`src/rtl/hydration_pkg.sv`:
```
`default_nettype none
// ============================================================================
//  Module      : hydration_pkg
//  Description : Shared types and constants for the hydration reminder
//                scheduler and its target decoder.
//  Revision    : 1.0  initial release
// ============================================================================
package hydration_pkg;

   typedef enum logic [1:0] {
      IDLE   = 2'd0,
      ALERT  = 2'd1,
      SNOOZE = 2'd2
   } state_t;

   typedef logic [3:0] bcd_t;

   localparam int HOURS_PER_DAY = 24;

   // A BCD digit is legal only in the range 0..9
   function automatic logic bcd_ok(input bcd_t d);
      return (d <= 4'd9);
   endfunction

endpackage
`default_nettype wire

```
`src/rtl/hydration_target.sv`:
```
`default_nettype none
// ============================================================================
//  Module      : hydration_target
//  Description : Decodes the BCD time of day into an hour and produces the
//                saturating hydration target level for that hour. Any
//                malformed time yields a zero target.
//  Revision    : 1.0  initial release
// ============================================================================
module hydration_target
   import hydration_pkg::*;
#(
   parameter int WAKE_HOUR = 8,
   parameter int MAX_LEVEL = 15
) (
   input  logic [3:0] i_h_msd,
   input  logic [3:0] i_h_lsd,
   input  logic [3:0] i_m_msd,
   input  logic [3:0] i_m_lsd,
   input  logic [3:0] i_s_msd,
   input  logic [3:0] i_s_lsd,
   output logic [3:0] o_target
);

   localparam logic [4:0] C_WAKE  = 5'(WAKE_HOUR);
   localparam logic [4:0] C_MAX   = 5'(MAX_LEVEL);
   localparam logic [7:0] C_HOURS = 8'(HOURS_PER_DAY);

   logic [7:0] w_hour;
   logic       w_valid;
   logic [4:0] w_span;
   logic [4:0] w_target;

   // Hour is formed at 8 bits so an out-of-range tens digit cannot alias
   assign w_hour  = ({4'd0, i_h_msd} * 8'd10) + {4'd0, i_h_lsd};

   assign w_valid = bcd_ok(i_h_msd) && bcd_ok(i_h_lsd) &&
                    bcd_ok(i_m_msd) && bcd_ok(i_m_lsd) &&
                    bcd_ok(i_s_msd) && bcd_ok(i_s_lsd) &&
                    (i_h_msd <= 4'd2) && (w_hour < C_HOURS);

   // Target grows by one level per waking hour, clipped at the top of scale
   always_comb begin
      w_span   = w_hour[4:0] - C_WAKE + 5'd1;
      w_target = 5'd0;
      if (w_valid && (w_hour[4:0] >= C_WAKE)) begin
         w_target = (w_span > C_MAX) ? C_MAX : w_span;
      end
   end

   assign o_target = w_target[3:0];

endmodule
`default_nettype wire

```
`src/rtl/hydration_scheduler.sv`:
```
`default_nettype none
// ============================================================================
//  Module      : hydration_scheduler
//  Description : Per-second hydration check. Raises a blinking reminder on a
//                water deficit, handles acknowledge/snooze and keeps a
//                saturating per-day count of missed reminders.
//  Revision    : 1.0  initial release
// ============================================================================
module hydration_scheduler
   import hydration_pkg::*;
#(
   parameter int WAKE_HOUR     = 8,
   parameter int MAX_LEVEL     = 15,
   parameter int SNOOZE_TICKS  = 300,
   parameter int ALERT_TIMEOUT = 60
) (
   input  logic       clk,
   input  logic       resetN,
   input  logic       tick,
   input  logic [3:0] hMSD,
   input  logic [3:0] hLSD,
   input  logic [3:0] mMSD,
   input  logic [3:0] mLSD,
   input  logic [3:0] sMSD,
   input  logic [3:0] sLSD,
   input  logic [3:0] waterLevel,
   input  logic       ack,
   output logic       remind,
   output logic       blink,
   output logic       snoozeActive,
   output logic [3:0] missedCount
);

   localparam logic [15:0] C_SNOOZE_LOAD = 16'(SNOOZE_TICKS);
   localparam logic [15:0] C_ALERT_LAST  = 16'(ALERT_TIMEOUT - 1);

   state_t      r_state;
   state_t      w_state_nxt;
   logic [15:0] r_alert_cnt;
   logic [15:0] w_alert_cnt_nxt;
   logic [15:0] r_snooze_cnt;
   logic [15:0] w_snooze_cnt_nxt;
   logic        r_blink;
   logic        w_blink_nxt;
   logic [3:0]  r_missed;
   logic [3:0]  w_missed_nxt;
   logic        r_ack_prev;
   logic        r_remind;
   logic        r_snooze_act;

   logic [3:0]  w_target;
   logic        w_deficit;
   logic        w_ack_rise;
   logic        w_rollover;

   hydration_target #(
      .WAKE_HOUR (WAKE_HOUR),
      .MAX_LEVEL (MAX_LEVEL)
   ) u_target (
      .i_h_msd  (hMSD),
      .i_h_lsd  (hLSD),
      .i_m_msd  (mMSD),
      .i_m_lsd  (mLSD),
      .i_s_msd  (sMSD),
      .i_s_lsd  (sLSD),
      .o_target (w_target)
   );

   assign w_deficit  = (w_target > waterLevel);
   assign w_ack_rise = ack & ~r_ack_prev;
   assign w_rollover = tick && (hMSD == 4'd0) && (hLSD == 4'd0) &&
                       (mMSD == 4'd0) && (mLSD == 4'd0) &&
                       (sMSD == 4'd0) && (sLSD == 4'd0);

   // Next-state and counter update; midnight overrides everything, then
   // deficit clear, acknowledge, timeout and plain counting in that order
   always_comb begin
      w_state_nxt      = r_state;
      w_alert_cnt_nxt  = r_alert_cnt;
      w_snooze_cnt_nxt = r_snooze_cnt;
      w_blink_nxt      = r_blink;
      w_missed_nxt     = r_missed;

      if (w_rollover) begin
         w_state_nxt  = IDLE;
         w_blink_nxt  = 1'b0;
         w_missed_nxt = 4'd0;
      end else begin
         case (r_state)
            IDLE: begin
               if (tick && w_deficit) begin
                  w_state_nxt     = ALERT;
                  w_alert_cnt_nxt = 16'd0;
                  w_blink_nxt     = 1'b1;
               end
            end
            ALERT: begin
               if (tick && !w_deficit) begin
                  w_state_nxt = IDLE;
                  w_blink_nxt = 1'b0;
               end else if (w_ack_rise) begin
                  w_state_nxt      = SNOOZE;
                  w_snooze_cnt_nxt = C_SNOOZE_LOAD;
                  w_blink_nxt      = 1'b0;
               end else if (tick && (r_alert_cnt == C_ALERT_LAST)) begin
                  w_state_nxt      = SNOOZE;
                  w_snooze_cnt_nxt = C_SNOOZE_LOAD;
                  w_blink_nxt      = 1'b0;
                  w_missed_nxt     = (r_missed == 4'hF) ? r_missed : r_missed + 4'd1;
               end else if (tick) begin
                  w_alert_cnt_nxt = r_alert_cnt + 16'd1;
                  w_blink_nxt     = ~r_blink;
               end
            end
            SNOOZE: begin
               if (tick && (!w_deficit || (r_snooze_cnt == 16'd1))) begin
                  w_state_nxt = IDLE;
               end else if (tick) begin
                  w_snooze_cnt_nxt = r_snooze_cnt - 16'd1;
               end
            end
            default: begin
               w_state_nxt = IDLE;
               w_blink_nxt = 1'b0;
            end
         endcase
      end
   end

   // State, counters and registered outputs
   always_ff @(posedge clk or negedge resetN) begin
      if (!resetN) begin
         r_state      <= IDLE;
         r_alert_cnt  <= 16'd0;
         r_snooze_cnt <= 16'd0;
         r_blink      <= 1'b0;
         r_missed     <= 4'd0;
         r_ack_prev   <= 1'b0;
         r_remind     <= 1'b0;
         r_snooze_act <= 1'b0;
      end else begin
         r_state      <= w_state_nxt;
         r_alert_cnt  <= w_alert_cnt_nxt;
         r_snooze_cnt <= w_snooze_cnt_nxt;
         r_blink      <= w_blink_nxt;
         r_missed     <= w_missed_nxt;
         r_ack_prev   <= ack;
         r_remind     <= (w_state_nxt == ALERT);
         r_snooze_act <= (w_state_nxt == SNOOZE);
      end
   end

   assign remind       = r_remind;
   assign blink        = r_blink;
   assign snoozeActive = r_snooze_act;
   assign missedCount  = r_missed;

endmodule
`default_nettype wire

```
`config.mk`:
```
export PLATFORM = ihp-sg13g2
export DESIGN_NAME = hydration_scheduler
export DESIGN_NICKNAME = d
export VERILOG_FILES = /design/src/rtl/hydration_pkg.sv /design/src/rtl/hydration_target.sv /design/src/rtl/hydration_scheduler.sv
export SDC_FILE = /design/constraint.sdc
export NUM_CORES = 1
export LEC_CHECK = 0
export BUFFER_PORTS_ARGS = -buffer_cell sg13g2_buf_2
export CORE_MARGIN = 20
export CORE_UTILIZATION = 50
export DETAILED_ROUTE_END_ITERATION = 8
export PLACE_DENSITY = 0.71
export SLEW_MARGIN = 20
export SYNTH_ARGS = -nofsm -noshare
export SYNTH_HDL_FRONTEND = slang
export SYNTH_SLANG_ARGS = --single-unit
```
`constraint.sdc`:
```
create_clock -name clk -period 3.15 [get_ports clk]
set_clock_uncertainty 0.15 [all_clocks]
set_input_delay 0.1575 -clock clk [delete_from_list [all_inputs] [get_ports clk]]
set_output_delay 0.1575 -clock clk [all_outputs]
set_load 0.02 [all_outputs]
```
`ihp-sg13g2_excerpts/config.mk`:
```
# Excerpt of ihp-sg13g2/config.mk
# A value set with ?= is a default, which the design's own settings replace.
export DONT_USE_CELLS += \
sg13g2_lgcp_1 \
sg13g2_sighold \
sg13g2_slgcp_1 \
sg13g2_dfrbp_2
export IO_PLACER_V ?= Metal2
export IO_PLACER_H ?= Metal3
export CORE_MARGIN ?= 17.5
export PLACE_DENSITY ?= 0.65
export MIN_ROUTING_LAYER    ?= Metal2
export MAX_ROUTING_LAYER    ?= Metal5
```
`ihp-sg13g2_excerpts/tech.lef`:
```
# Excerpt of ihp-sg13g2/lef/sg13g2_tech.lef
LAYER Metal1
  TYPE ROUTING ;
  DIRECTION HORIZONTAL ;
  PITCH 0.42 ;
  WIDTH 0.16 ;
END Metal1
LAYER Metal2
  TYPE ROUTING ;
  DIRECTION VERTICAL ;
  PITCH 0.48 ;
  WIDTH 0.20 ;
END Metal2
LAYER Metal3
  TYPE ROUTING ;
  DIRECTION HORIZONTAL ;
  PITCH 0.42 ;
  WIDTH 0.20 ;
END Metal3
LAYER Metal4
  TYPE ROUTING ;
  DIRECTION VERTICAL ;
  PITCH 0.48 ;
  WIDTH 0.20 ;
END Metal4
LAYER Metal5
  TYPE ROUTING ;
  DIRECTION HORIZONTAL ;
  PITCH 0.42 ;
  WIDTH 0.20 ;
END Metal5
# Excerpt of ihp-sg13g2/lef/sg13g2_stdcell.lef
SITE CoreSite
  CLASS CORE ;
  SIZE 0.48 BY 3.78 ;
END CoreSite
```
`ihp-sg13g2_excerpts/setRC.tcl`:
```
# Excerpt of ihp-sg13g2/setRC.tcl
# kohm/um and pF/um, for estimates until the routed wires are extracted.
set_layer_rc -layer Metal2 -resistance 2.53519E-03 -capacitance 1.69121E-04
set_layer_rc -layer Metal3 -resistance 1.54329E-03 -capacitance 1.82832E-04
set_layer_rc -layer Metal4 -resistance 6.31424E-04 -capacitance 1.66454E-04
set_layer_rc -layer Metal5 -resistance 6.84051E-04 -capacitance 8.57431E-05
set_wire_rc -signal -resistance 2.07259E-03 -capacitance 1.73072E-04
set_wire_rc -clock -resistance 2.48603E-03 -capacitance 1.44812E-04
```
`ihp-sg13g2_excerpts/cells.lib`:
```
/* Excerpt of the cell library that the flow read, with its values unchanged. It holds, for a
   selection of cell families, the type with the most instances after synthesis of the first run. It
   also covers part of the worst setup path after layout of the first run. Delay tables are given
   for some arcs of that path. Everything else is left out. */
/* ihp-sg13g2/lib/sg13g2_stdcell_typ_1p20V_25C.lib */
library (sg13g2_stdcell_typ_1p20V_25C) {
  delay_model : table_lookup;
  capacitive_load_unit (1,pf);
  leakage_power_unit : "1pW";
  time_unit : "1ns";
  voltage_unit : "1V";
  nom_temperature : 25;
  nom_voltage : 1.2;
  operating_conditions (sg13g2_stdcell_typ_1p20V_25C) {
    process : 1;
    temperature : 25;
    voltage : 1.2;
  }
  lu_table_template (TIMING_DELAY_7x7ds1) {
    variable_1 : input_net_transition;
    variable_2 : total_output_net_capacitance;
  }
  cell (sg13g2_a21oi_1) {
    area : 9.072;
    cell_leakage_power : 114.477;
    pin (Y) {
      direction : "output";
      function : "!((A1*A2)+B1)";
      timing () {
        related_pin : "A1";
        timing_sense : negative_unate;
        timing_type : combinational;
        cell_fall (TIMING_DELAY_7x7ds1) {
          index_1 ("0.0186, 0.0966, 0.174, 0.3294, 0.6408, 1.263, 2.5074");
          index_2 ("0.001, 0.0234, 0.039, 0.0648, 0.108, 0.18, 0.3");
          values ( \
            "0.0394872, 0.134277, 0.198303, 0.303911, 0.480465, 0.77393, 1.26324", \
            "0.0686326, 0.176287, 0.240891, 0.346468, 0.522885, 0.816986, 1.30587", \
            "0.0868663, 0.213236, 0.281434, 0.38842, 0.564757, 0.85844, 1.34795", \
            "0.112125, 0.271752, 0.351187, 0.467424, 0.647851, 0.941855, 1.43065", \
            "0.147382, 0.359059, 0.459309, 0.598676, 0.801644, 1.10879, 1.59943", \
            "0.194549, 0.483526, 0.615471, 0.796653, 1.04631, 1.40214, 1.92879", \
            "0.256659, 0.649864, 0.832757, 1.07519, 1.40579, 1.85542, 2.48437" \
          );
        }
      }
    }
    pin (A1) {
      direction : "input";
      capacitance : 0.00301392;
      rise_capacitance : 0.00298592;
      fall_capacitance : 0.00304192;
    }
    pin (A2) {
      direction : "input";
      capacitance : 0.00304949;
      rise_capacitance : 0.00309582;
      fall_capacitance : 0.00300316;
    }
    pin (B1) {
      direction : "input";
      capacitance : 0.00287829;
      rise_capacitance : 0.0029488;
      fall_capacitance : 0.00280779;
    }
  }
  cell (sg13g2_dfrbpq_1) {
    area : 48.9888;
    cell_leakage_power : 510.516;
    pin (Q) {
      direction : "output";
      function : "IQ";
    }
    pin (CLK) {
      direction : "input";
      capacitance : 0.00276968;
      rise_capacitance : 0.00296935;
      fall_capacitance : 0.00253673;
    }
    pin (D) {
      direction : "input";
      capacitance : 0.00141962;
      rise_capacitance : 0.00140953;
      fall_capacitance : 0.00142972;
    }
    pin (RESET_B) {
      direction : "input";
      capacitance : 0.00508666;
      rise_capacitance : 0.00509659;
      fall_capacitance : 0.00507838;
    }
    ff (IQ,IQN) {
      clear : "RESET_B'";
      clocked_on : "CLK";
      next_state : "D";
    }
  }
  cell (sg13g2_nor2_1) {
    area : 7.2576;
    cell_leakage_power : 82.9235;
    pin (Y) {
      direction : "output";
      function : "!(A+B)";
    }
    pin (A) {
      direction : "input";
      capacitance : 0.00304068;
      rise_capacitance : 0.00301218;
      fall_capacitance : 0.00306918;
    }
    pin (B) {
      direction : "input";
      capacitance : 0.00291906;
      rise_capacitance : 0.00299277;
      fall_capacitance : 0.00284534;
    }
  }
  cell (sg13g2_o21ai_1) {
    area : 9.072;
    cell_leakage_power : 126.64;
    pin (Y) {
      direction : "output";
      function : "!((A1+A2)*B1)";
      timing () {
        related_pin : "A2";
        timing_sense : negative_unate;
        timing_type : combinational;
        cell_rise (TIMING_DELAY_7x7ds1) {
          index_1 ("0.0186, 0.0966, 0.174, 0.3294, 0.6408, 1.263, 2.5074");
          index_2 ("0.001, 0.0234, 0.039, 0.0648, 0.108, 0.18, 0.3");
          values ( \
            "0.0584838, 0.216364, 0.323736, 0.501108, 0.797254, 1.29094, 2.11355", \
            "0.0878974, 0.251992, 0.359716, 0.537206, 0.834034, 1.32767, 2.1505", \
            "0.108542, 0.286795, 0.394957, 0.572486, 0.869307, 1.3633, 2.186", \
            "0.138326, 0.351492, 0.466028, 0.646014, 0.942668, 1.43697, 2.25916", \
            "0.182284, 0.454787, 0.590403, 0.787454, 1.09313, 1.58775, 2.4096", \
            "0.246029, 0.602823, 0.773941, 1.01491, 1.36082, 1.8818, 2.7062", \
            "0.341258, 0.812032, 1.03885, 1.34698, 1.78162, 2.39048, 3.28783" \
          );
        }
      }
    }
    pin (A1) {
      direction : "input";
      capacitance : 0.00337155;
      rise_capacitance : 0.00346418;
      fall_capacitance : 0.00327892;
    }
    pin (A2) {
      direction : "input";
      capacitance : 0.0033406;
      rise_capacitance : 0.00352754;
      fall_capacitance : 0.00315366;
    }
    pin (B1) {
      direction : "input";
      capacitance : 0.00320963;
      rise_capacitance : 0.00329962;
      fall_capacitance : 0.00311964;
    }
  }
}
```
Use of the excerpt's cells after synthesis of the first run
Instances and area: o21ai_1 (count 65, total area 589.7 µm²); dfrbpq_1 (count 40, total area 1959.6 µm²); a21oi_1 (count 33, total area 299.4 µm²); nor2_1 (count 28, total area 203.2 µm²); other types (29) (count 225, total area 2266.0 µm²); total (count 391, total area 5317.8 µm²).

Slew, load and delay along the final worst setup path of the first run
Extracted parasitics: loads include the wires, and delays are computed at the effective capacitance, not at the whole load.

Kind: in2reg. Input arrival: 0.1575 ns.

Arc by arc: dlygate4sd3_1 (arc A to X, edges rise to rise, input wire delay 0.0000 ns, input slew 0.0001 ns, fanout 1, output load 0.0044 pF, cell delay 0.3472 ns, arrival at the output 0.5047 ns); buf_2 (arc A to X, edges rise to rise, input wire delay 0.0000 ns, input slew 0.0394 ns, fanout 4, output load 0.0216 pF, cell delay 0.0975 ns, arrival at the output 0.6023 ns); buf_1 (arc A to X, edges rise to rise, input wire delay 0.0005 ns, input slew 0.0542 ns, fanout 6, output load 0.0337 pF, cell delay 0.1591 ns, arrival at the output 0.7619 ns); nand2b_1 (arc B to Y, edges rise to fall, input wire delay 0.0006 ns, input slew 0.1428 ns, fanout 1, output load 0.0039 pF, cell delay 0.0846 ns, arrival at the output 0.8471 ns); nor4_1 (arc C to Y, edges fall to rise, input wire delay 0.0000 ns, input slew 0.0492 ns, fanout 2, output load 0.0130 pF, cell delay 0.2503 ns, arrival at the output 1.0974 ns); a21oi_1 (arc A1 to Y, edges rise to fall, input wire delay 0.0002 ns, input slew 0.2669 ns, fanout 5, output load 0.0227 pF, cell delay 0.2432 ns, arrival at the output 1.3408 ns); or3_1 (arc A to X, edges fall to fall, input wire delay 0.0004 ns, input slew 0.1897 ns, fanout 4, output load 0.0228 pF, cell delay 0.2558 ns, arrival at the output 1.5970 ns); buf_1 (arc A to X, edges fall to fall, input wire delay 0.0002 ns, input slew 0.0954 ns, fanout 8, output load 0.0340 pF, cell delay 0.1650 ns, arrival at the output 1.7622 ns); nor3_1 (arc B to Y, edges fall to rise, input wire delay 0.0002 ns, input slew 0.1108 ns, fanout 3, output load 0.0146 pF, cell delay 0.2236 ns, arrival at the output 1.9860 ns); o21ai_1 (arc A2 to Y, edges rise to fall, input wire delay 0.0002 ns, input slew 0.2277 ns, fanout 1, output load 0.0050 pF, cell delay 0.1045 ns, arrival at the output 2.0906 ns); o21ai_1 (arc A2 to Y, edges fall to rise, input wire delay 0.0000 ns, input slew 0.0738 ns, fanout 1, output load 0.0036 pF, cell delay 0.0984 ns, arrival at the output 2.1890 ns); nor2b_1 (arc B_N to Y, edges rise to rise, input wire delay 0.0000 ns, input slew 0.0823 ns, fanout 1, output load 0.0024 pF, cell delay 0.1073 ns, arrival at the output 2.2963 ns).

Arrival: 2.2963 ns. Required time: 3.1042 ns. Setup slack: 0.8079 ns.

==> results of run 1 <==
## final cells by class
type	count	area share [%]
multi-input cells	311	52.1
flip-flops and latches	40	33.8
repair buffers	70	10.3
clock buffers	9	2.25
inverters	17	1.60
## worst paths after layout
path / endpoint / depth (start not counted) / slack [ps]
worst max-delay path: r_snooze_cnt[8] / 12 / 810
worst min-delay path: r_snooze_cnt[11] / 1 / 30
worst max register to register: r_snooze_cnt[8] / 9 / 1020
worst min register to register: r_snooze_cnt[14] / 2 / 150
max in group asynchronous: r_alert_cnt[11] / 3 / 2340
min in group clk: missedCount[3] / 5 / 90
## routing by layer
| metal | vias to the layer above | part of all wire (%) |
|---|---|---|
| Metal5 | - | 0.39 |
| Metal4 | 4 | 4.7 |
| Metal3 | 86 | 47 |
| Metal2 | 1352 | 48 |
| Metal1 | 1548 | - |
## state kept, by name, indices dropped and copies added, names as in the netlist
name / flops
r_alert_cnt: 16
r_snooze_cnt: 16
missedCount: 4
blink: 1
r_ack_prev: 1
r_state: 1
snoozeActive: 1
## cell usage after synthesis (5+ instances only)
| cell | number | area, sq um |
|---|---|---|
| o21ai_1 | 65 | 590 |
| dfrbpq_1 | 40 | 1960 |
| a21oi_1 | 33 | 299 |
| nor2_1 | 28 | 203 |
| nand3_1 | 27 | 245 |
| nand2_1 | 22 | 160 |
| nand4_1 | 18 | 196 |
| inv_1 | 17 | 92.5 |
| or2_1 | 16 | 145 |
| buf_1 | 14 | 102 |
| nand2b_1 | 14 | 127 |
| nor2b_1 | 12 | 109 |
| nor4_1 | 11 | 120 |
| a21o_1 | 10 | 127 |
| nor3_1 | 9 | 81.6 |
| a22oi_1 | 6 | 65.1 |
| xnor2_1 | 5 | 72.6 |
## per-stage QoR
stage | power (uW) | utilization [%] | std cells
final | 1170 | 57.5 | 447
after global routing | 1210 | 57.5 | 447
after CTS | 1170 | 57.5 | 447
after detailed placement | 949 | 55.8 | 436
after global placement | 944 | 55.8 | 436
after floorplan | 882 | - | 391
## timing repair
| action | in CTS | in global routing |
|---|---|---|
| endpoints found under the hold margin | 2 | 0 |
| hold buffers | 2 | 0 |
| resized for setup | 0 | 0 |
## cells by family after synthesis
logic type / share of synthesized area (%)
simple gates: 31.6
compound gates: 21.4
flops: 36.8
buf+inv: 6.31
xor+xnor: 2.46
mux: 1.36
## critical path, cell delays in order
cell           delay (ps)
dlygate4sd3_1         350
buf_2                 100
buf_1                 160
nand2b_1               80
nor4_1                250
a21oi_1               240
or3_1                 260
buf_1                 160
nor3_1                220
o21ai_1               100
o21ai_1               100
nor2b_1               110
## power groups by stage
stage	Sequential (uW)	Clock, uW	Combinational (uW)
after CTS	747	229	195
after floorplan	751	0	131
final	748	222	196
after detailed placement	756	0	193
after global routing	750	246	217
after global placement	756	0	189
==> flow_summary_export.csv, run 1 <==
group,metric,value,unit
global_routing,grt_max_degree,9,
layout,antenna_cells,0,
min_path,hp-class,"input pin to async pin",
worst_setup_path,required,3100,ps
clock_tree,cts_buffers,9,
clock_tree,cts.path.max_buffers,2,
detailed_routing,vias,2990,
layout,mostFrequentLayoutCells,"o21ai_1, dfrbpq_1, buf_2, a21oi_1, buf_1",
layout,layout_commonest_cell,"o21ai_1",
timing,tightest_slew,415,ps
power,leakagePower,0.284,uW
floorplanning,die_area,20500,sq um
floorplanning,core,10100,sq um
synthesis,ys_types,33,
layout,final_nets,481,
detailed_routing,avgViaCountPerCell,6.69,
job,max-cap-violations,0,
timing,final.setup.tns,0,ps
power,power.share.clock,19.0,%
worst_setup_path,r2r-start,"r_alert_cnt[12]",
global_routing,grt_util_metal3,12.8,%
floorplanning,initial_core_util,52.7,%
layout,seq_area,1960,sq um
detailed_routing,wl_metal2,5200,microns
worst_setup_path,cp-start-kind,"input pin",
global_routing,grt_pass1_wl,18100,microns
detailed_routing,wl_metal4,515,microns
placement,place_congestion,0.581,
synthesis,ys_ff_latch,40,
timing,hold_viol,0,
power,switching_power,262,uW
clock_tree,cts_tree,"done",
worst_setup_path,endpoint_kind,"flop",
detailed_routing,ant_nets,0,
floorplanning,die_h,143,microns
worst_setup_path,path_class,"input pin to flop",
clock_tree,clk_pin_slew,50,ps
floorplanning,fp-row-count,26,
timing,whs,27.4,ps
clock_tree,htreeDepth,3,
synthesis,yosysWarnings,1,
layout,final_area,5800,sq um
layout,multi_input_area,3020,sq um
synthesis,ys.flop_type,"dfrbpq_1",
timing,timing.final.crit_share,74.4,%
detailed_routing,routed_wl,10900,microns
detailed_routing,wl_metal3,5160,microns
worst_setup_path,worstSetupStartpoint,"tick",
power,peakVddDrop,2.91,mV
clock_tree,clkLatencyLatePin,220,ps
timing,setup_viol,0,
placement,portBuffers,38,
global_routing,gr-usage-metal4,0,%
detailed_routing,drc,0,
placement,hpwl,8440,microns
timing,timing.final.max_slew_violations,0,
synthesis,synth_nets,423,
synthesis,yosysSeqAreaShare,36.8,%
worst_setup_path,cp_max_fo,8,
timing,min_period,2340,ps
placement,place_ws,1010,ps
power,swShare,22.5,%
outcome,outcome,"complete, no violations",
clock_tree,cts-root-buf,"buf_4",
power,p_per_area,201,nW/um^2
floorplanning,die_w,143,microns
timing,rsz0062_at_grt,"false",
global_routing,gr-max-usage-layer,"Metal2",
global_routing,grt_use_total,7.74,%
timing,setup_ws,808,ps
floorplanning,ios,39,
worst_setup_path,arrival,2300,ps
timing,fmax,427,MHz
timing,drv_fanout,0,
global_routing,grt_pass1_vias,2986,
clock_tree,cts_setup_buffers,0,
clock_tree,clkSinkCount,40,
timing,slew_headroom,83.5,%
synthesis,synth_area,5320,sq um
global_routing,overflow,0,
placement,placed_area,5640,sq um
detailed_routing,drt_first_pass_iters,4,
synthesis,synth.avg_cell_area,13.6,sq um
global_routing,grt_use_metal2,18.8,%
power,power_frac_comb,16.8,%
global_routing,antenna_found_initial,0,
power,internal_power,903,uW
power,p_seq_share,64.1,%
layout,fill_cells,605,
detailed_routing,drt_iter0_drc,203,
layout,area_growth,9.08,%
floorplanning,taps,0,
layout,drive_gt1_share,11.6,%
synthesis,synthCells,391,
detailed_routing,wl_per_cell,24.4,microns
Power figures use the tool's default switching activity.
==> run 2, diff against run 1 <==
PLACE_DENSITY = 0.74   (was 0.71)
clock period = 2.1 ns   (was 3.15 ns; I/O delays follow)
==> flow_summary_export.csv, run 2 (synthesized netlist as in run 1, its figures left out) <==
group,metric,value,unit
power,swShare,22.7,%
global_routing,grt_pass1_vias,3017,
floorplanning,fp-row-count,26,
clock_tree,cts_buffers,9,
detailed_routing,vias,3031,
power,power,1760,uW
timing,rsz0062_at_grt,"false",
min_path,hp-class,"input pin to flop",
layout,final_nets,489,
floorplanning,taps,0,
worst_setup_path,cp-start-kind,"flop",
power,leakagePower,0.287,uW
timing,timing.final.crit_share,88.1,%
timing,timing.final.max_slew_violations,0,
worst_setup_path,endpoint_kind,"flop",
placement,placed_cells,444,
detailed_routing,avgViaCountPerCell,6.66,
clock_tree,clkSinkCount,40,
global_routing,grt_pass1_wl,17600,microns
detailed_routing,drt_iter0_drc,162,
power,power_frac_comb,17.2,%
clock_tree,clk_pin_slew,40,ps
placement,placed_area,5700,sq um
floorplanning,ios,39,
worst_setup_path,cp_max_fo,8,
worst_setup_path,path_class,"flop to flop",
power,switching_power,400,uW
timing,fmax,541,MHz
layout,antenna_cells,0,
timing,min_period,1850,ps
placement,portBuffers,38,
global_routing,overflow,0,
power,internal_power,1360,uW
layout,fill_cells,577,
detailed_routing,routed_wl,11100,microns
clock_tree,cts_tree,"done",
timing,slew_headroom,86.7,%
power,power.share.clock,19.0,%
worst_setup_path,worst_path_max_delay_cell,"dfrbpq_1",
timing,drv_fanout,0,
worst_setup_path,critPathMostFrequentCell,"buf_1",
worst_setup_path,max_stage_delay,280,ps
layout,layout_commonest_cell,"o21ai_1",
layout,fin_cells,455,
timing,tightest_slew,333,ps
timing,final.setup.tns,0,ps
placement,place_congestion,0.594,
worst_setup_path,required,2050,ps
placement,hpwl,8480,microns
global_routing,antenna_found_initial,0,
power,p_seq_share,63.7,%
global_routing,grt_max_degree,9,
power,peakVddDrop,3.14,mV
floorplanning,core,10100,sq um
layout,mostFrequentLayoutCells,"o21ai_1, buf_2, dfrbpq_1, buf_1, a21oi_1",
floorplanning,die_h,143,microns
outcome,outcome,"complete, no violations",
clock_tree,htreeDepth,3,
layout,final_area,5860,sq um
floorplanning,die_w,143,microns
global_routing,grt_use_total,7.63,%
detailed_routing,ant_nets,0,
layout,drive_gt1_share,12.1,%
clock_tree,clkLatencyLatePin,240,ps
clock_tree,postCtsResizedCells,0,
layout,area_growth,10.3,%
clock_tree,cts-root-buf,"buf_4",
worst_setup_path,arrival,1800,ps
timing,hold_viol,0,
clock_tree,cts.path.max_buffers,2,
worst_setup_path,cp_cell_sequence,"nor2b_2, nand2_1, a21oi_1, buf_1, nor2_1, nor2_2, inv_1, or4_1, buf_1, o21ai_1",
detailed_routing,wl_per_cell,24.3,microns
floorplanning,initial_core_util,52.7,%
detailed_routing,drt_first_pass_iters,4,
job,max-cap-violations,0,
power,p_per_area,300,nW/um^2
clock_tree,cts_setup_buffers,0,
floorplanning,die_area,20500,sq um
timing,setup_viol,0,
detailed_routing,drc,0,
run 2: cell types whose count changed in the layout (fill, tap and decap cells not counted):
cell   before  now
buf_2      38   41
buf_1      30   35
run 2: critical path, delay by kind of cell, from the launching register on:
| kind | cells | cell delay, ps |
|---|---|---|
| DFF | 1 | 280 |
| and+or+nand+nor | 5 | 660 |
| buffers and inverters | 3 | 390 |
| AOI/OAI and AO/OA | 2 | 240 |
run 2: repair_timing:
item / CTS / global route
setup endpoints to repair: 0 / 0
hold buffers: 2 / 0
endpoints found under the hold margin: 7 / 0
run 2: through the flow:
| stage | worst slack (ps) | utilization [%] | hold slack (ps) |
|---|---|---|---|
| 6_report | 250 | 58.1 | 20.3 |
| 4_1_cts | 256 | 58.1 | 10.2 |
| 2_1_floorplan | 439 | - | -12.8 |
| 3_3_place_gp | 255 | 56.5 | 54.3 |
| 5_1_grt | 48.7 | 58.1 | 20.9 |
| 3_5_place_dp | 217 | 56.5 | 56.3 |
run 2: final cells by class:
class / instances / area (sq um) / area share [%]
inverter: 17 / 92.5 / 1.58
sequential: 40 / 1960 / 33.4
timing repair buffer: 78 / 659 / 11.2
multi-input combinational: 311 / 3020 / 51.5
clock buffer: 9 / 131 / 2.23
run 2: power groups by stage:
stage	Sequential [uW]	Clock (uW)	Combinational (uW)
after CTS	1120	343	301
after global routing	1120	372	334
after global placement	1130	0	290
final	1120	335	304
after detailed placement	1130	0	296
after floorplan	1130	0	197
run 2: metal layers:
metal,GRT usage (%),vias up,routed length [microns]
Metal1,-,1564,-
Metal2,18.3,1359,5260
Metal3,12.5,104,5070
Metal4,0.463,4,718
Metal5,0,-,4
run 2: final timing paths:
kind | startpoint | depth (start not counted) | end | slack (ps)
setup / recovery | r_state[0] | 10 | r_alert_cnt[7] | 250
hold / removal | mLSD[0] | 5 | missedCount[3] | 20
setup reg to reg | r_state[0] | 10 | r_alert_cnt[7] | 250
hold reg to reg | missedCount[3] | 2 | missedCount[3] | 160
max in group asynchronous | resetN | 4 | r_alert_cnt[5] | 890
min in group asynchronous | resetN | 2 | r_snooze_cnt[4] | 330
